The PDK used here is ASAP7 with modified .lib files: the timing, capacitance and power values were changed, while the .lef, .gds and wire RC files are unchanged. All results below are for the modified .lib, and differ from what the original PDK gives.

File: config.mk
export PLATFORM = asap7
export DESIGN_NAME = fetch_queue_stage_flat
export DESIGN_NICKNAME = d
export VERILOG_FILES = /design/src/rtl/mips_pkg.sv /design/src/rtl/fetch_queue_stage_if.sv /design/src/rtl/fetch_queue_stage_fifo.sv /design/src/rtl/fetch_queue_stage.sv /design/src/flat_wrapper.sv
export SDC_FILE = /design/constraint.sdc
export NUM_CORES = 1
export LEC_CHECK = 0
export ABC_CLOCK_PERIOD_IN_PS = 960
export BC_NLDM_LIB_FILES = /design/modified/asap7sc7p5t_AO_RVT_FF_nldm_211120.lib /design/modified/asap7sc7p5t_INVBUF_RVT_FF_nldm_220122.lib /design/modified/asap7sc7p5t_OA_RVT_FF_nldm_211120.lib /design/modified/asap7sc7p5t_SIMPLE_RVT_FF_nldm_211120.lib /design/modified/asap7sc7p5t_SEQ_RVT_FF_nldm_220123.lib
export BUFFER_PORTS_ARGS = -buffer_cell BUFx2_ASAP7_75t_R
export CORE_ASPECT_RATIO = 0.75
export CORE_UTILIZATION = 55
export CORNER = BC
export CTS_BUF_LIST = BUFx8_ASAP7_75t_R
export CTS_CLUSTER_SIZE = 20
export DETAILED_ROUTE_END_ITERATION = 10
export GPL_ROUTABILITY_DRIVEN = 0
export PLACE_DENSITY = 0.73
export SLEW_MARGIN = 0
export SYNTH_ARGS = -nofsm -noshare
export SYNTH_HDL_FRONTEND = slang
export SYNTH_SLANG_ARGS = --single-unit
File: constraint.sdc
# times in ps, capacitances in fF
create_clock -name clk -period 960 [get_ports clk]
set_input_delay 192 -clock clk [delete_from_list [all_inputs] [get_ports clk]]
set_output_delay 192 -clock clk [all_outputs]
set_load 1 [all_outputs]
File: src/rtl/mips_pkg.sv
// ---------------------------------------------------------------------------
// mips_pkg
// Shared definitions for the MIPS pipeline front end.
//   INSTR_W          : instruction width in bits
//   NOP_INSTR        : encoding presented to decode when nothing is queued
//   DEFAULT_RESET_PC : boot address of the program ROM
//   fetch_entry_t    : one fetch-queue slot, {PC+4, instruction}
//   alignWord()      : clears the byte-offset bits of an address
// ---------------------------------------------------------------------------
package mips_pkg;

    localparam int          INSTR_W          = 32;
    localparam logic [31:0] NOP_INSTR        = 32'h0000_0000;
    localparam logic [31:0] DEFAULT_RESET_PC = 32'h0040_0000;

    typedef struct packed {
        logic [31:0]        pcPlus4;
        logic [INSTR_W-1:0] instr;
    } fetch_entry_t;

    localparam int ENTRY_W = $bits(fetch_entry_t);

    // Instructions are word aligned; a redirect target with low bits set
    // is rounded down to the containing word.
    function automatic logic [31:0] alignWord(input logic [31:0] addr);
        return addr & ~32'd3;
    endfunction

endpackage

File: src/rtl/fetch_queue_stage_if.sv
// ---------------------------------------------------------------------------
// fetch_queue_stage_if
// Bundles the fetch stage's ROM port, redirect input, decode handshake and
// debug outputs.
//   master : the fetch stage (drives ROM address, decode-side outputs)
//   slave  : the environment (ROM, MEM-stage redirect, decode)
// ---------------------------------------------------------------------------
interface fetch_queue_stage_if
    import mips_pkg::*;
#(
    parameter int DEPTH = 4
);
    localparam int CNT_W = $clog2(DEPTH) + 1;

    logic [31:0]        imemAddr;
    logic [INSTR_W-1:0] imemInstr;
    logic               redirect;
    logic [31:0]        redirectPc;
    logic               idReady;
    logic               idValid;
    logic [31:0]        idPcPlus4;
    logic [INSTR_W-1:0] idInstruction;
    logic [31:0]        fetchPc;
    logic [CNT_W-1:0]   occupancy;

    modport master (
        output imemAddr,
        input  imemInstr,
        input  redirect,
        input  redirectPc,
        input  idReady,
        output idValid,
        output idPcPlus4,
        output idInstruction,
        output fetchPc,
        output occupancy
    );

    modport slave (
        input  imemAddr,
        output imemInstr,
        output redirect,
        output redirectPc,
        output idReady,
        input  idValid,
        input  idPcPlus4,
        input  idInstruction,
        input  fetchPc,
        input  occupancy
    );

endinterface

File: src/rtl/fetch_queue_stage_fifo.sv
// ---------------------------------------------------------------------------
// fetch_fifo
// Circular buffer holding fetched entries, with a combinational head read.
//   clk, rstN : clock (rising edge), asynchronous active-low reset
//   push      : write wrData at the tail
//   pop       : drop the head entry
//   flush     : discard everything (overrides push/pop)
//   rdData    : head entry (undefined content when empty)
//   empty/full: status flags
//   count     : number of entries held, 0..DEPTH
// DEPTH must be a power of two so pointers wrap naturally.
// ---------------------------------------------------------------------------
module fetch_fifo #(
    parameter  int DEPTH = 4,
    parameter  int WIDTH = 64,
    localparam int PTR_W = $clog2(DEPTH),
    localparam int CNT_W = PTR_W + 1
) (
    input  logic             clk,
    input  logic             rstN,
    input  logic             push,
    input  logic             pop,
    input  logic             flush,
    input  logic [WIDTH-1:0] wrData,
    output logic [WIDTH-1:0] rdData,
    output logic             empty,
    output logic             full,
    output logic [CNT_W-1:0] count
);

    logic [WIDTH-1:0] memReg [DEPTH];

    logic [PTR_W-1:0] wrPtrReg, wrPtrNext;
    logic [PTR_W-1:0] rdPtrReg, rdPtrNext;
    logic [CNT_W-1:0] countReg, countNext;

    always_comb begin
        wrPtrNext = wrPtrReg;
        rdPtrNext = rdPtrReg;
        countNext = countReg;
        if (flush) begin
            wrPtrNext = '0;
            rdPtrNext = '0;
            countNext = '0;
        end else begin
            if (push) wrPtrNext = wrPtrReg + PTR_W'(1);
            if (pop)  rdPtrNext = rdPtrReg + PTR_W'(1);
            // Simultaneous push and pop leaves the count unchanged.
            if (push && !pop)      countNext = countReg + CNT_W'(1);
            else if (pop && !push) countNext = countReg - CNT_W'(1);
        end
    end

    always_ff @(posedge clk or negedge rstN) begin
        if (!rstN) begin
            wrPtrReg <= '0;
            rdPtrReg <= '0;
            countReg <= '0;
        end else begin
            wrPtrReg <= wrPtrNext;
            rdPtrReg <= rdPtrNext;
            countReg <= countNext;
        end
    end

    // Storage needs no reset: nothing is read out while count is zero.
    always_ff @(posedge clk) begin
        if (push && !flush) memReg[wrPtrReg] <= wrData;
    end

    assign rdData = memReg[rdPtrReg];
    assign empty  = (countReg == '0);
    assign full   = (countReg == CNT_W'(DEPTH));
    assign count  = countReg;

endmodule

File: src/rtl/fetch_queue_stage.sv
// ---------------------------------------------------------------------------
// fetch_queue_stage
// Instruction-fetch front end: owns the PC, addresses the program ROM and
// queues {PC+4, instruction} pairs for decode so decode stalls lose nothing.
// A redirect from MEM flushes the queue and reloads the PC.
//   clk  : clock, rising edge
//   rstN : asynchronous active-low reset
//   bus  : fetch_queue_stage_if.master
//            imemAddr/imemInstr      combinational ROM port
//            redirect/redirectPc     branch/jump from MEM
//            idReady/idValid/idPcPlus4/idInstruction  decode handshake
//            fetchPc, occupancy      debug visibility
// ---------------------------------------------------------------------------
module fetch_queue_stage
    import mips_pkg::*;
#(
    parameter int          DEPTH    = 4,
    parameter logic [31:0] RESET_PC = DEFAULT_RESET_PC
) (
    input logic                 clk,
    input logic                 rstN,
    fetch_queue_stage_if.master bus
);

    localparam int CNT_W = $clog2(DEPTH) + 1;

    logic [31:0]      pcReg, pcNext;
    logic [31:0]      pcPlus4;
    logic             fifoPush, fifoPop;
    logic             fifoEmpty, fifoFull;
    logic [CNT_W-1:0] fifoCount;
    fetch_entry_t     wrEntry, headEntry;

    assign pcPlus4 = pcReg + 32'd4;

    // Redirect suppresses both sides of the queue; a full queue still
    // accepts a new word when decode takes the head in the same cycle.
    assign fifoPop  = ~fifoEmpty & bus.idReady & ~bus.redirect;
    assign fifoPush = ~bus.redirect & (~fifoFull | fifoPop);

    always_comb begin
        pcNext = pcReg;
        if (bus.redirect)  pcNext = alignWord(bus.redirectPc);
        else if (fifoPush) pcNext = pcPlus4;
    end

    always_ff @(posedge clk or negedge rstN) begin
        if (!rstN) pcReg <= RESET_PC;
        else       pcReg <= pcNext;
    end

    assign wrEntry = '{pcPlus4: pcPlus4, instr: bus.imemInstr};

    fetch_fifo #(
        .DEPTH (DEPTH),
        .WIDTH (ENTRY_W)
    ) u_fifo (
        .clk    (clk),
        .rstN   (rstN),
        .push   (fifoPush),
        .pop    (fifoPop),
        .flush  (bus.redirect),
        .wrData (wrEntry),
        .rdData (headEntry),
        .empty  (fifoEmpty),
        .full   (fifoFull),
        .count  (fifoCount)
    );

    // ROM address comes straight from the PC register, so there is no
    // combinational path from redirect or idReady into the ROM.
    assign bus.imemAddr      = pcReg;
    assign bus.fetchPc       = pcReg;
    assign bus.idValid       = ~fifoEmpty;
    assign bus.idPcPlus4     = fifoEmpty ? 32'd0     : headEntry.pcPlus4;
    assign bus.idInstruction = fifoEmpty ? NOP_INSTR : headEntry.instr;
    assign bus.occupancy     = fifoCount;

endmodule

File: src/flat_wrapper.sv
// flat-port wrapper written by rule: the top's interface ports become plain ports
module fetch_queue_stage_flat import mips_pkg::*;
#(
    parameter int          DEPTH    = 4,
    parameter logic [31:0] RESET_PC = DEFAULT_RESET_PC
)
  (clk, rstN, bus_imemAddr, bus_imemInstr, bus_redirect, bus_redirectPc, bus_idReady, bus_idValid, bus_idPcPlus4, bus_idInstruction, bus_fetchPc, bus_occupancy);
  fetch_queue_stage_if #(.DEPTH(DEPTH)) bus_i ();
  input logic clk;
  input logic rstN;
  output wire logic [$bits(bus_i.imemAddr)-1:0] bus_imemAddr;
  input wire logic [$bits(bus_i.imemInstr)-1:0] bus_imemInstr;
  input wire logic [$bits(bus_i.redirect)-1:0] bus_redirect;
  input wire logic [$bits(bus_i.redirectPc)-1:0] bus_redirectPc;
  input wire logic [$bits(bus_i.idReady)-1:0] bus_idReady;
  output wire logic [$bits(bus_i.idValid)-1:0] bus_idValid;
  output wire logic [$bits(bus_i.idPcPlus4)-1:0] bus_idPcPlus4;
  output wire logic [$bits(bus_i.idInstruction)-1:0] bus_idInstruction;
  output wire logic [$bits(bus_i.fetchPc)-1:0] bus_fetchPc;
  output wire logic [$bits(bus_i.occupancy)-1:0] bus_occupancy;
  assign bus_imemAddr = bus_i.imemAddr;
  assign bus_i.imemInstr = bus_imemInstr;
  assign bus_i.redirect = bus_redirect;
  assign bus_i.redirectPc = bus_redirectPc;
  assign bus_i.idReady = bus_idReady;
  assign bus_idValid = bus_i.idValid;
  assign bus_idPcPlus4 = bus_i.idPcPlus4;
  assign bus_idInstruction = bus_i.idInstruction;
  assign bus_fetchPc = bus_i.fetchPc;
  assign bus_occupancy = bus_i.occupancy;
  fetch_queue_stage #(.DEPTH(DEPTH), .RESET_PC(RESET_PC)) u_core (.clk(clk), .rstN(rstN), .bus(bus_i));
endmodule
File: asap7_excerpts/config.mk
# From asap7/config.mk (excerpt)
# The design's config.mk overrides what is set with ?=.
export DONT_USE_CELLS          = *x1p*_ASAP7* *xp*_ASAP7*
export DONT_USE_CELLS          += SDF* ICG*
export IO_PLACER_H             ?= M4
export IO_PLACER_V             ?= M5
export PLACE_DENSITY ?= 0.60
export MIN_ROUTING_LAYER       ?= M2
export MIN_CLK_ROUTING_LAYER   ?= M4
export MAX_ROUTING_LAYER       ?= M7
File: asap7_excerpts/tech.lef
# From asap7/lef/asap7_tech_1x_201209.lef (excerpt)
LAYER M1
  TYPE ROUTING ;
  DIRECTION VERTICAL ;
  PITCH 0.036 ;
  WIDTH 0.018 ;
END M1
LAYER M2
  TYPE ROUTING ;
  DIRECTION HORIZONTAL ;
  WIDTH 0.018 ;
  PITCH 0.045 0.036 ;
END M2
LAYER M3
  TYPE ROUTING ;
  DIRECTION VERTICAL ;
  PITCH 0.036 ;
  WIDTH 0.018 ;
END M3
LAYER M4
  TYPE ROUTING ;
  DIRECTION HORIZONTAL ;
  PITCH 0.048 ;
  WIDTH 0.024 ;
END M4
LAYER M5
  TYPE ROUTING ;
  DIRECTION VERTICAL ;
  PITCH 0.048 ;
  WIDTH 0.024 ;
END M5
LAYER M6
  TYPE ROUTING ;
  DIRECTION HORIZONTAL ;
  PITCH 0.064 ;
  WIDTH 0.032 ;
END M6
LAYER M7
  TYPE ROUTING ;
  DIRECTION VERTICAL ;
  PITCH 0.064 ;
  WIDTH 0.032 ;
  TYPE ROUTING ;
  DIRECTION VERTICAL ;
END M7
# From asap7/lef/asap7sc7p5t_28_R_1x_220121a.lef (excerpt)
SITE asap7sc7p5t
  CLASS CORE ;
  SIZE 0.054 BY 0.270 ;
END asap7sc7p5t
File: asap7_excerpts/setRC.tcl
# From asap7/setRC.tcl (excerpt)
# Resistance in kohm and capacitance in fF, per um of wire. Final timing uses extracted values instead.
set_layer_rc -layer M2 -resistance 4.62311E-02 -capacitance 1.84542E-01
set_layer_rc -layer M3 -resistance 3.63251E-02 -capacitance 1.53955E-01
set_layer_rc -layer M4 -resistance 2.03083E-02 -capacitance 1.89434E-01
set_layer_rc -layer M5 -resistance 1.93005E-02 -capacitance 1.71593E-01
set_layer_rc -layer M6 -resistance 1.18619E-02 -capacitance 1.76146E-01
set_layer_rc -layer M7 -resistance 1.25311E-02 -capacitance 1.47030E-01
set_wire_rc -signal -resistance 3.23151E-02 -capacitance 1.73323E-01
set_wire_rc -clock -resistance 5.13971E-02 -capacitance 1.44549E-01
File: asap7_excerpts/modified/cells.lib
/* Modified .lib (not the original ASAP7 values) */
/* Excerpt of the modified library that the flow read. It holds, for a selection of cell families,
   the type with the most instances after synthesis of the first run. It also covers part of the
   worst setup path after layout of the first run. Some of that path's arcs have their delay table,
   with only the index points near the path's slews and loads. Further tables are examples, with
   their first few index points only. Units and nominal conditions, the same in each file, are given
   once. Everything else is left out. */
/* /design/modified/asap7sc7p5t_AO_RVT_FF_nldm_211120.lib (modified) */
library (asap7sc7p5t_AO_RVT_FF_nldm_211120) {
  delay_model : table_lookup;
  capacitive_load_unit (1,ff);
  leakage_power_unit : "1pW";
  time_unit : "1ps";
  voltage_unit : "1V";
  input_threshold_pct_fall : 50;
  input_threshold_pct_rise : 50;
  nom_voltage : 0.77;
  output_threshold_pct_fall : 50;
  output_threshold_pct_rise : 50;
  slew_lower_threshold_pct_fall : 10;
  slew_lower_threshold_pct_rise : 10;
  slew_upper_threshold_pct_fall : 90;
  slew_upper_threshold_pct_rise : 90;
  lu_table_template (delay_template_7x7_x1) {
    variable_1 : input_net_transition;
    variable_2 : total_output_net_capacitance;
  }
  power_lut_template (power_template_7x7_x1) {
    variable_1 : input_transition_time;
    variable_2 : total_output_net_capacitance;
  }
  cell (AO21x1_ASAP7_75t_R) {
    area : 0.08748;
    leakage_power () {
      value : 89.3965;
    }
    pin (Y) {
      direction : output;
      function : "(A1 * A2) + (B)";
      timing () {
        related_pin : "A1";
        timing_sense : positive_unate;
        timing_type : combinational;
        cell_rise (delay_template_7x7_x1) {
          index_1 ("5, 10, 20");
          index_2 ("0.72, 1.44");
          values ( \
            "20.7963, 24.6328", \
            "22.2771, 26.1198", \
            "24.7288, 28.6418" \
          );
        }
      }
      internal_power () {
        related_pin : "B";
        when : "(!A1 * !A2)";
        rise_power (power_template_7x7_x1) {
          index_1 ("5, 10");
          index_2 ("0.72, 1.44, 2.88");
          values ( \
            "0.201792, 0.211285, 0.219518", \
            "0.192103, 0.199914, 0.208436" \
          );
        }
      }
    }
    pin (A1) {
      direction : input;
      capacitance : 0.706809;
    }
    pin (A2) {
      direction : input;
      capacitance : 0.722957;
    }
    pin (B) {
      direction : input;
      capacitance : 0.723288;
    }
  }
}
/* /design/modified/asap7sc7p5t_INVBUF_RVT_FF_nldm_220122.lib (modified) */
library (asap7sc7p5t_INVBUF_RVT_FF_nldm_211120) {
  lu_table_template (delay_template_7x7_x1) {
    variable_1 : input_net_transition;
    variable_2 : total_output_net_capacitance;
  }
  cell (BUFx2_ASAP7_75t_R) {
    area : 0.0729;
    leakage_power () {
      value : 105.244;
    }
    pin (Y) {
      direction : output;
      function : "A";
      timing () {
        related_pin : "A";
        timing_sense : positive_unate;
        timing_type : combinational;
        cell_fall (delay_template_7x7_x1) {
          index_1 ("10, 20, 40");
          index_2 ("1.44, 2.88, 5.76");
          values ( \
            "16.9873, 19.487, 23.7654", \
            "20.5192, 23.0287, 27.3102", \
            "25.8918, 28.5475, 32.975" \
          );
        }
      }
    }
    pin (A) {
      direction : input;
      capacitance : 0.507797;
    }
  }
  cell (BUFx6f_ASAP7_75t_R) {
    area : 0.1458;
    pin (Y) {
      direction : output;
      function : "A";
      timing () {
        related_pin : "A";
        timing_sense : positive_unate;
        timing_type : combinational;
        cell_fall (delay_template_7x7_x1) {
          index_1 ("80, 160, 320");
          index_2 ("46.08, 92.16");
          values ( \
            "52.4835, 73.1353", \
            "63.1154, 83.6357", \
            "78.8387, 99.4393" \
          );
        }
      }
    }
    pin (A) {
      direction : input;
      capacitance : 1.17318;
    }
  }
  cell (INVx1_ASAP7_75t_R) {
    area : 0.04374;
    leakage_power () {
      value : 33.9208;
    }
    pin (Y) {
      direction : output;
      function : "!A";
      timing () {
        related_pin : "A";
        timing_sense : negative_unate;
        timing_type : combinational;
        cell_rise (delay_template_7x7_x1) {
          index_1 ("5, 10");
          index_2 ("0.72, 1.44");
          values ( \
            "7.10432, 9.80565", \
            "9.12604, 12.1059" \
          );
        }
      }
    }
    pin (A) {
      direction : input;
      capacitance : 0.752088;
    }
  }
}
/* /design/modified/asap7sc7p5t_OA_RVT_FF_nldm_211120.lib (modified) */
library (asap7sc7p5t_OA_RVT_FF_nldm_211120) {
  lu_table_template (delay_template_7x7_x1) {
    variable_1 : input_net_transition;
    variable_2 : total_output_net_capacitance;
  }
  power_lut_template (power_template_7x7_x1) {
    variable_1 : input_transition_time;
    variable_2 : total_output_net_capacitance;
  }
  cell (OA211x2_ASAP7_75t_R) {
    area : 0.11664;
    leakage_power () {
      value : 162.608;
    }
    pin (Y) {
      direction : output;
      function : "(A1 * B * C) + (A2 * B * C)";
      timing () {
        related_pin : "A2";
        timing_sense : positive_unate;
        timing_type : combinational;
        cell_fall (delay_template_7x7_x1) {
          index_1 ("160, 320");
          index_2 ("1.44, 2.88, 5.76");
          values ( \
            "58.6571, 62.2134, 67.8289", \
            "78.5969, 82.5325, 88.6758" \
          );
        }
      }
      internal_power () {
        related_pin : "C";
        when : "(!A1 * A2 * B)";
        rise_power (power_template_7x7_x1) {
          index_1 ("5, 10");
          index_2 ("1.44, 2.88, 5.76");
          values ( \
            "0.312014, 0.32017, 0.332725", \
            "0.30912, 0.317001, 0.329663" \
          );
        }
      }
    }
    pin (A1) {
      direction : input;
      capacitance : 0.600694;
    }
    pin (A2) {
      direction : input;
      capacitance : 0.633165;
    }
    pin (B) {
      direction : input;
      capacitance : 0.485089;
    }
    pin (C) {
      direction : input;
      capacitance : 0.49646;
    }
  }
  cell (OA21x2_ASAP7_75t_R) {
    area : 0.10206;
    pin (Y) {
      direction : output;
      function : "(A1 * B) + (A2 * B)";
      timing () {
        related_pin : "A2";
        timing_sense : positive_unate;
        timing_type : combinational;
        cell_fall (delay_template_7x7_x1) {
          index_1 ("10, 20");
          index_2 ("1.44, 2.88, 5.76");
          values ( \
            "20.2996, 23.0013, 27.5744", \
            "23.6295, 26.3443, 30.907" \
          );
        }
      }
    }
    pin (A1) {
      direction : input;
      capacitance : 0.686376;
    }
    pin (A2) {
      direction : input;
      capacitance : 0.719824;
    }
    pin (B) {
      direction : input;
      capacitance : 0.706316;
    }
  }
}
/* /design/modified/asap7sc7p5t_SIMPLE_RVT_FF_nldm_211120.lib (modified) */
library (asap7sc7p5t_SIMPLE_RVT_FF_nldm_250407) {
  lu_table_template (delay_template_7x7) {
    variable_1 : input_net_transition;
    variable_2 : total_output_net_capacitance;
  }
  cell (AND3x1_ASAP7_75t_R) {
    area : 0.08748;
    cell_leakage_power : 61.2582;
    leakage_power () {
      value : 61.2582;
    }
    pin (Y) {
      direction : output;
      function : "(A * B * C)";
      timing () {
        related_pin : "A";
        timing_sense : positive_unate;
        timing_type : combinational;
        cell_rise (delay_template_7x7) {
          index_1 ("5, 10, 20");
          index_2 ("0.72, 1.44");
          values ( \
            "19.2413, 22.3685", \
            "20.7752, 23.885", \
            "23.8159, 26.942" \
          );
        }
      }
    }
    pin (A) {
      direction : input;
      capacitance : 0.666388;
    }
    pin (B) {
      direction : input;
      capacitance : 0.624696;
    }
    pin (C) {
      direction : input;
      capacitance : 0.658325;
    }
  }
  cell (NAND2x1_ASAP7_75t_R) {
    area : 0.08748;
    cell_leakage_power : 100.041;
    leakage_power () {
      value : 100.041;
    }
    pin (Y) {
      direction : output;
      function : "(!A) + (!B)";
      timing () {
        related_pin : "A";
        timing_sense : negative_unate;
        timing_type : combinational;
        cell_rise (delay_template_7x7) {
          index_1 ("5, 10");
          index_2 ("0.72, 1.44, 2.88");
          values ( \
            "9.38348, 11.8062, 16.5157", \
            "11.3667, 13.8039, 18.5454" \
          );
        }
      }
    }
    pin (A) {
      direction : input;
      capacitance : 1.0574;
    }
    pin (B) {
      direction : input;
      capacitance : 1.05894;
    }
  }
  cell (NOR2x1_ASAP7_75t_R) {
    area : 0.08748;
    cell_leakage_power : 48.1665;
    leakage_power () {
      value : 48.1665;
    }
    pin (Y) {
      direction : output;
      function : "(!A * !B)";
      timing () {
        related_pin : "A";
        timing_sense : negative_unate;
        timing_type : combinational;
        cell_rise (delay_template_7x7) {
          index_1 ("5, 10");
          index_2 ("0.72, 1.44");
          values ( \
            "7.13901, 9.12662", \
            "8.42133, 10.4724" \
          );
        }
      }
    }
    pin (A) {
      direction : input;
      capacitance : 1.1766;
    }
    pin (B) {
      direction : input;
      capacitance : 1.19253;
    }
  }
  cell (OR3x1_ASAP7_75t_R) {
    area : 0.08748;
    cell_leakage_power : 112.85;
    leakage_power () {
      value : 112.85;
    }
    pin (Y) {
      direction : output;
      function : "(A) + (B) + (C)";
      timing () {
        related_pin : "A";
        timing_sense : positive_unate;
        timing_type : combinational;
        cell_rise (delay_template_7x7) {
          index_1 ("5, 10, 20");
          index_2 ("0.72, 1.44, 2.88");
          values ( \
            "17.6744, 21.357, 28.2595", \
            "20.1642, 23.8515, 30.7672", \
            "23.5651, 27.3054, 34.3159" \
          );
        }
      }
    }
    pin (A) {
      direction : input;
      capacitance : 0.581789;
    }
    pin (B) {
      direction : input;
      capacitance : 0.545736;
    }
    pin (C) {
      direction : input;
      capacitance : 0.575179;
    }
  }
  cell (TIEHIx1_ASAP7_75t_R) {
    area : 0.04374;
    cell_leakage_power : 1.15025;
    leakage_power () {
      value : 1.15025;
    }
    pin (H) {
      direction : output;
      function : "1";
    }
  }
  cell (XNOR2x2_ASAP7_75t_R) {
    area : 0.16038;
    cell_leakage_power : 179.063;
    leakage_power () {
      value : 179.063;
    }
    pin (Y) {
      direction : output;
      function : "(A * B) + (!A * !B)";
      timing () {
        related_pin : "A";
        timing_sense : non_unate;
        timing_type : combinational;
        cell_rise (delay_template_7x7) {
          index_1 ("5, 10, 20");
          index_2 ("1.44, 2.88");
          values ( \
            "28.2, 31.2837", \
            "29.7714, 32.8624", \
            "32.5215, 35.6086" \
          );
        }
      }
    }
    pin (A) {
      direction : input;
      capacitance : 1.00648;
    }
    pin (B) {
      direction : input;
      capacitance : 0.943336;
    }
  }
}
/* /design/modified/asap7sc7p5t_SEQ_RVT_FF_nldm_220123.lib (modified) */
library (asap7sc7p5t_SEQ_RVT_FF_nldm_220123) {
  lu_table_template (delay_template_7x7) {
    variable_1 : input_net_transition;
    variable_2 : total_output_net_capacitance;
  }
  power_lut_template (passive_power_template_7x1) {
    variable_1 : input_transition_time;
  }
  cell (DFFASRHQNx1_ASAP7_75t_R) {
    area : 0.37908;
    pin (QN) {
      direction : output;
      function : "IQN";
      timing () {
        related_pin : "CLK";
        timing_sense : non_unate;
        timing_type : rising_edge;
        cell_fall (delay_template_7x7) {
          index_1 ("10, 20");
          index_2 ("5.76, 11.52, 23.04");
          values ( \
            "71.8269, 91.0905, 125.45", \
            "75.3052, 94.5655, 128.918" \
          );
        }
      }
    }
    pin (CLK) {
      direction : input;
      capacitance : 0.452837;
    }
    pin (D) {
      direction : input;
      capacitance : 0.561086;
    }
    pin (RESETN) {
      direction : input;
      capacitance : 0.722618;
    }
    pin (SETN) {
      direction : input;
      capacitance : 1.04801;
    }
    ff (IQN,IQNN) {
      clear : "!SETN";
      clocked_on : "CLK";
      next_state : "!D";
      preset : "!RESETN";
    }
  }
  cell (DFFHQNx1_ASAP7_75t_R) {
    area : 0.2916;
    leakage_power () {
      value : 117.544;
    }
    pin (QN) {
      direction : output;
      function : "IQN";
    }
    pin (CLK) {
      direction : input;
      capacitance : 0.469809;
      internal_power () {
        when : "(!D * !QN)";
        fall_power (passive_power_template_7x1) {
          index_1 ("5, 10, 20");
          values ( \
            "0.854027, 0.847134, 0.840998" \
          );
        }
      }
    }
    pin (D) {
      direction : input;
      capacitance : 0.559215;
    }
    ff (IQN,IQNN) {
      clocked_on : "CLK";
      next_state : "!D";
    }
  }
}
(results with the modified .lib)
# Cells and area after synthesis of the first run, for the excerpt's cell types
# cell_type count area_um2
set synth_cell_usage {}
lappend synth_cell_usage {DFFHQNx1 248 72.317}
lappend synth_cell_usage {AO21x1 205 17.933}
lappend synth_cell_usage {INVx1 204 8.923}
lappend synth_cell_usage {BUFx2 181 13.195}
lappend synth_cell_usage {NAND2x1 141 12.335}
lappend synth_cell_usage {OA211x2 136 15.863}
lappend synth_cell_usage {OA21x2 114 11.635}
lappend synth_cell_usage {AND3x1 76 6.648}
lappend synth_cell_usage {NOR2x1 76 6.648}
lappend synth_cell_usage {DFFASRHQNx1 37 14.026}
lappend synth_cell_usage {OR3x1 23 2.012}
lappend synth_cell_usage {XNOR2x2 18 2.887}
lappend synth_cell_usage {BUFx6f 1 0.146}
lappend synth_cell_usage {TIEHIx1 1 0.044}
lappend synth_cell_usage {{other types (21)} 273 36.640}
lappend synth_cell_usage {{all cells} 1734 221.252}

# Cell delays on the worst setup path of the routed design of the first run
# Extracted parasitics: loads include the wires, and delays are computed at the effective capacitance, not at the whole load.
dict set report layout_launch {
  kind {register -> output}
  launch_clock_arrival_ps 67.7
}
# cell_type arc edges input_wire_delay_ps input_transition_ps output_load_fF arc_delay_ps
set layout_path_arcs {}
lappend layout_path_arcs {DFFASRHQNx1 CLK->QN rise->fall 0.0 12.8 17.48 107.8}
lappend layout_path_arcs {BUFx6f A->Y fall->fall 3.3 126.4 90.96 51.1}
lappend layout_path_arcs {OA211x2 A2->Y fall->fall 102.1 326.8 1.08 78.4}
lappend layout_path_arcs {OA21x2 A2->Y fall->fall 0.1 19.1 1.09 22.6}
lappend layout_path_arcs {BUFx2 A->Y fall->fall 0.2 11.0 1.23 17.0}
dict set report layout_capture {
  t_arrival_ps 450.5
  t_required_ps 768.0
  setup_slack_ps 317.5
}

(results with the modified .lib)
==> flow_summary.yaml, run 1 <==
status:
  status: "finished, violations left"
  violations: "slew limit"
logic_synthesis:
  synth_top_area_share_pct: 32.7
  synth_commonest_cells: "DFFHQNx1 (248), AO21x1 (205), INVx1 (204)"
  synth.area.top_cells: "DFFHQNx1 (33%), AO21x1 (8.1%), OA211x2 (7.2%), DFFASRHQNx1 (6.3%), AO31x2 (6.0%)"
  yosysMostFrequentCell: "DFFHQNx1"
  syn_area_per_cell_um2: 0.128
  yosys_warnings: 1
  netlist_instances: 1734
  synth_seq_area_share_pct: 39.0
  async_reset_ff_share_pct: 13.0
  synth_area_um2: 221
  yosysTopAreaCell: "DFFHQNx1"
  synth-seq-cells: 285
  synth_cell_types: 35
  synth_flop_cell: "DFFHQNx1"
detailed_routing:
  remaining_drc_errors: 0
  vias: 15800
  drt-vias-per-instance: 8.00
  final_antenna_net_count: 0
  drt_iter0_drc: 427
  drt-total-wl_um: 4960
  dr.pass1.iters: 4
  wl_per_cell_um: 2.50
worst_setup_path:
  path_cells: "BUFx6f, OA211x2, OA21x2, BUFx2"
  slowest_delay_ps: 108
  path_buf_inv: 2
  worstSetupPathType: "reg2out"
  cp.required_ps: 768
  cp-start-kind: "register"
  crit_family: "flip-flops"
  reg2reg_depth: 4
  slowest_stage: "DFFASRHQNx1"
  crit_arrival_ps: 450
  cp-end-kind: "output port"
  path_depth: 4
  cp_max_fo: 92
clocking:
  clk_latency_ps: 69
  postCtsSetupRepairBufs: 0
  clockBufferDepth: 3
  ctsResizeCount: 0
  clk_pin_slew_ps: 13
  cts_tree: "done"
  ctsHtreeMaxLevel: 2
  clockRootBuffer: "BUFx8"
  ctsHoldBuffers: 0
  cts_made_buffers: 36
  clock_sinks: 285
die:
  rows: 64
  core_um2: 399
  die_w_um: 25.2
  io_pins: 200
  die-area_um2: 487
  die_y_um: 19.4
  initial_core_util_pct: 55.4
min_path:
  hp-class: "reg2reg"
  whs_path_depth: 1
placed_design:
  place_inst: 1920
  hpwlAfterDp_um: 2990
  port_buffers: 191
  place_ws_ps: 340
final_layout:
  nFillCells: 2104
  seq_area_um2: 86.3
  multi_input_area_um2: 112
  finalNetCount: 1898
  fin_cells: 1979
  syn_to_final_growth_pct: 7.04
  n_antenna_cell: 0
  drive_gt1_share_pct: 36.8
sta:
  period_minus_slack_ps: 642
  final_hold_viol_count: 0
  drv_slew: 31
  slew_headroom_pct: -5.46
  hold-worst-slack_ps: 51.3
  layout_setup_ws_ps: 318
  clock_skew_ps: 4.91
  max_freq_ghz: 1.56
  setup_viol: 0
  rsz0062_at_grt: "false"
  fin_crit_sh_pct: 66.9
  tightest_slew_ps: 337
  fin_tns_setup_ps: 0
grt:
  grt_max_degree: 93
  overflow: 0
  grt_pass1_vias: 14200
  grt_first_pass_wirelength_um: 7540
  track_usage_pct: 12.0
power:
  p_int_mw: 1.45
  seq_power_share_pct: 43.5
  combPwrFrac_pct: 31.0
  swShare_pct: 23.6
  p_leak_nw: 145
  p_clk_share_pct: 25.5
  finalPower_mw: 1.90
  p_switching_uw: 449
  power_density_nw_per_um2: 8040
  vdd_drop_max_v: 0.00184
flow_run:
  cap_viol_max_count: 0
[per-stage QoR]
step / instance area, µm² / util, %
after CTS: 237 / 59.3
final: 237 / 59.3
after global placement: 229 / 57.2
after global routing: 237 / 59.3
after floorplan: 223 / -
after detailed placement: 229 / 57.2
[worst register-to-register path: stages (launching register included)]
cell         delay [ps]
DFFASRHQNx1          84
OR5x1               146
OR3x1               167
OR3x1               122
AO31x2               39
[cell families after synthesis]
kind of cell | synth area share, %
flops | 39.0
xor+xnor | 1.30
compound gates | 31.5
simple gates | 17.7
buf+inv | 10.4
other cells | 0.0395
[power by group through the flow]
stage / clock [mW] / sequential (mW) / combinational, mW
after floorplan: 0 / 0.832 / 0.511
after global placement: 0 / 0.842 / 0.579
after detailed placement: 0 / 0.843 / 0.584
after CTS: 0.488 / 0.828 / 0.586
after global routing: 0.504 / 0.833 / 0.612
final: 0.486 / 0.827 / 0.590
[area by class of cell]
| cell class | instances | share of cell area (%) |
|---|---|---|
| Timing Repair Buffer | 208 | 6.63 |
| Clock inverter | 16 | 0.314 |
| Sequential cell | 285 | 36.5 |
| Multi-Input combinational cell | 1052 | 47.3 |
| Tie cell | 43 | 0.794 |
| Clock buffer | 43 | 3.18 |
| Tap cell | 128 | 1.58 |
| Inverter | 204 | 3.78 |
[per-layer routing]
layer / up-vias / wire length, µm / track usage, %
M2: 8589 / 1950 / 29.6
M6: 0 / 0 / 0
M4: 228 / 520 / 2.67
M5: 0 / 190 / 2.91
M7: - / 0 / 0
M3: 1038 / 2300 / 23.5
M1: 5985 / - / -
[path summary, 6_finish.rpt]
| kind | start | to | slack [ps] |
|---|---|---|---|
| max in group asynchronous | rstN | u_core.bus.fetchPc[22]$_DFFE_PN1P_ | 760 |
| min reg2reg | u_core.u_fifo.memReg[1][35]$_DFFE_PP_ | u_core.u_fifo.memReg[1][35]$_DFFE_PP_ | 51 |
| max reg2reg | u_core.bus.fetchPc[2]$_DFFE_PN0P_ | u_core.u_fifo.memReg[0][61]$_DFFE_PP_ | 397 |
| min in group asynchronous | rstN | u_core.bus.fetchPc[24]$_DFFE_PN0P_ | 137 |
| max | u_core.u_fifo.rdPtrReg[0]$_DFFE_PN0P_ | bus_idInstruction[4] | 318 |
| min | u_core.u_fifo.memReg[1][35]$_DFFE_PP_ | u_core.u_fifo.memReg[1][35]$_DFFE_PP_ | 51 |
[layout by cell type (no fill, tap or decap), drive strengths merged]
cell | Yosys | routed
AND2 | 74 | 74
AND3 | 76 | 76
AND4 | 1 | 1
AND5 | 2 | 2
AO21 | 205 | 205
AO211 | 3 | 3
AO22 | 14 | 14
AO31 | 57 | 57
AO32 | 15 | 15
AOI21 | 32 | 32
AOI211 | 4 | 4
BUF | 191 | 251
DFFASRHQN | 37 | 37
DFFHQN | 248 | 248
INV | 204 | 220
NAND2 | 141 | 141
NAND3 | 1 | 1
NOR2 | 76 | 76
NOR3 | 6 | 6
OA21 | 114 | 114
OA211 | 136 | 136
OA22 | 6 | 6
OAI21 | 11 | 11
OR2 | 14 | 14
OR3 | 24 | 24
OR4 | 15 | 15
OR5 | 7 | 7
TIEHI | 1 | 37
TIELO | 1 | 6
XNOR2 | 18 | 18
[sequential cells by signal, indices dropped and copies added, names as in the netlist]
name / cells
u_core.u_fifo.count: 3
u_core.bus.fetchPc: 30
u_core.u_fifo.wrPtrReg: 2
u_core.u_fifo.rdPtrReg: 2
u_core.u_fifo.memReg: 248
Power figures use the tool's default switching activity.
==> run 2, diff against run 1 <==
--- a/config.mk
+++ b/config.mk
@@ -5,7 +5,7 @@
 export SDC_FILE = /design/constraint.sdc
 export NUM_CORES = 1
 export LEC_CHECK = 0
-export ABC_CLOCK_PERIOD_IN_PS = 960
+export ABC_CLOCK_PERIOD_IN_PS = 610
 export BC_NLDM_LIB_FILES = /design/modified/asap7sc7p5t_AO_RVT_FF_nldm_211120.lib /design/modified/asap7sc7p5t_INVBUF_RVT_FF_nldm_220122.lib /design/modified/asap7sc7p5t_OA_RVT_FF_nldm_211120.lib /design/modified/asap7sc7p5t_SIMPLE_RVT_FF_nldm_211120.lib /design/modified/asap7sc7p5t_SEQ_RVT_FF_nldm_220123.lib
 export BUFFER_PORTS_ARGS = -buffer_cell BUFx2_ASAP7_75t_R
 export CORE_ASPECT_RATIO = 0.75
==> constraint.sdc (replaced) <==
# times in ps, capacitances in fF
create_clock -name clk -period 610 [get_ports clk]
set_input_delay 122 -clock clk [delete_from_list [all_inputs] [get_ports clk]]
set_output_delay 122 -clock clk [all_outputs]
set_load 1 [all_outputs]
(results with the modified .lib)
==> run 2 against run 1 <==
The flow now finishes without violations. Cell count rose by 0.91%. Non-clock buffer count increased by 17. Clock skew shrank 0.88 ps. Highest routed layer unchanged. Flip-flop and latch count stayed put. Worst hold slack gained 0.62 ps. Sequential share of layout area decreased by 0.23 points. Register-to-register slack got worse by 200 ps. Cell area rose by 0.64%. Sequential power is 57% higher.
==> flow_summary.yaml, run 2 (synthesis results as in run 1) <==
clocking:
  ctsHoldBuffers: 0
  ctsResizeCount: 0
  clockRootBuffer: "BUFx8"
  cts_made_buffers: 36
  ctsHtreeMaxLevel: 2
  clk_pin_slew_ps: 12
  clock_sinks: 285
  cts_tree: "done"
  clk_latency_ps: 68
  postCtsSetupRepairBufs: 0
  clockBufferDepth: 3
grt:
  overflow: 0
  grt_max_degree: 66
  grt_first_pass_wirelength_um: 7700
  grt_pass1_vias: 14400
  track_usage_pct: 12.3
detailed_routing:
  drt-total-wl_um: 5070
  drt_iter0_drc: 375
  remaining_drc_errors: 0
  dr.pass1.iters: 4
  drt-vias-per-instance: 8.08
  final_antenna_net_count: 0
  vias: 16100
  wl_per_cell_um: 2.54
worst_setup_path:
  cp.required_ps: 488
  crit_family: "flip-flops"
  slowest_stage: "DFFASRHQNx1"
  cp-start-kind: "register"
  crit_arrival_ps: 367
  reg2reg_depth: 4
  startpoint: "u_core.u_fifo.rdPtrReg[0]$_DFFE_PN0P_"
  worstSetupPathType: "reg2out"
  timing.rr.start: "u_core.bus.fetchPc[2]$_DFFE_PN0P_"
  slowest_delay_ps: 110
  path_cells: "BUFx6f, OA211x2, OA21x2, BUFx2"
  cp_max_fo: 65
  rr_endpoint: "u_core.bus.fetchPc[28]$_DFFE_PN0P_"
  r2r_slack_ps: 197
  cp-end-kind: "output port"
  path_buf_inv: 2
sta:
  drv_slew: 0
  tightest_slew_ps: 241
  fin_crit_sh_pct: 80.1
  slew_headroom_pct: 24.6
  period_minus_slack_ps: 489
  rsz0062_at_grt: "false"
  final_hold_viol_count: 0
  clock_skew_ps: 4.04
  setup_viol: 0
  max_freq_ghz: 2.05
  fin_tns_setup_ps: 0
placed_design:
  hpwlAfterDp_um: 3190
  dpl_cell_area_um2: 230
  port_buffers: 191
final_layout:
  finalNetCount: 1915
  mostFrequentLayoutCell: "DFFHQNx1"
  n_antenna_cell: 0
  syn_to_final_growth_pct: 7.73
  largest_register_ffs: 248
  stdcell_area_um2: 238
  nFillCells: 2063
  max_flop_register: "u_core.u_fifo.memReg"
  final_cell_mix: "DFFHQNx1 (248), INVx1 (218), AO21x1 (205)"
  drive_gt1_share_pct: 37.3
min_path:
  hp-start: "u_core.u_fifo.memReg[0][35]$_DFFE_PP_"
  min_to: "u_core.u_fifo.memReg[0][35]$_DFFE_PP_"
  whs_path_depth: 1
  hp-class: "reg2reg"
die:
  initial_core_util_pct: 55.4
  core_um2: 399
  rows: 64
  io_pins: 200
  die_y_um: 19.4
  die-area_um2: 487
  die_w_um: 25.2
power:
  p_leak_nw: 147
  vdd_drop_max_v: 0.00335
  power_density_nw_per_um2: 12500
flow_run:
  cap_viol_max_count: 0
status:
  status: "complete, no violations"
-- run 2: cell types whose count changed in the layout (fill, tap and decap cells not counted), sizes merged --
cell / previous run / this run
BUF: 251 / 266
INV: 220 / 223
-- run 2: per-layer routing --
layer	GRT usage (%)	wire length (µm)	vias up
M7	0	0	-
M4	2.89	580	217
M6	0	0	0
M3	24.0	2320	1207
M1	-	-	6020
M5	3.05	202	0
M2	29.9	1960	8682
-- run 2: worst max-delay path by stage --
stage / end / slack [ps] / cells after the start
after global routing: bus_idInstruction[31] / 118 / 5
after detailed placement: u_core.u_fifo.memReg[1][20]$_DFFE_PP_ / 141 / 7
after floorplan: u_core.u_fifo.memReg[3][35]$_DFFE_PP_ / 232 / 7
final: bus_idInstruction[31] / 121 / 4
after global placement: u_core.u_fifo.memReg[1][24]$_DFFE_PP_ / 142 / 7
after CTS: bus_idPcPlus4[16] / 139 / 4
-- run 2: power breakdown --
| group | switching, mW | leakage [nW] | internal, mW |
|---|---|---|---|
| Combinational | 0.346 | 106 | 0.581 |
| Sequential | 0.123 | 33.5 | 1.18 |
| Clock | 0.239 | 7.94 | 0.502 |
| Total | 0.709 | 147 | 2.26 |
-- run 2: layout make-up --
cell class,instances,area [µm²],area share (%)
Inverter,204,8.95,3.76
Tie cell,43,1.88,0.789
Clock buffer,41,7.17,3.01
Multi-Input combinational cell,1052,112,47.0
Sequential cell,285,86.3,36.2
Clock inverter,19,0.889,0.373
Timing Repair Buffer,225,17.4,7.31
Tap cell,128,3.73,1.57
-- run 2: metrics by stage --
step | std cells | hold WS (ps) | power [mW] | util, % | worst slack [ps]
5_1_grt | 1997 | 53.1 | 3.04 | 59.7 | 118
3_5_place_dp | 1937 | 51.5 | 2.25 | 57.7 | 141
3_3_place_gp | 1937 | 50.9 | 2.24 | 57.7 | 142
4_1_cts | 1997 | 51.9 | 2.97 | 59.7 | 139
6_report | 1997 | 51.9 | 2.97 | 59.7 | 121
2_1_floorplan | 1775 | 49.7 | 2.11 | - | 232
-- run 2: worst reg2reg max path: cells and delay by family, from the launching register on --
family / cells / stage delay (ps)
simple gates: 3 / 282
compound gates: 1 / 42
flops: 1 / 83
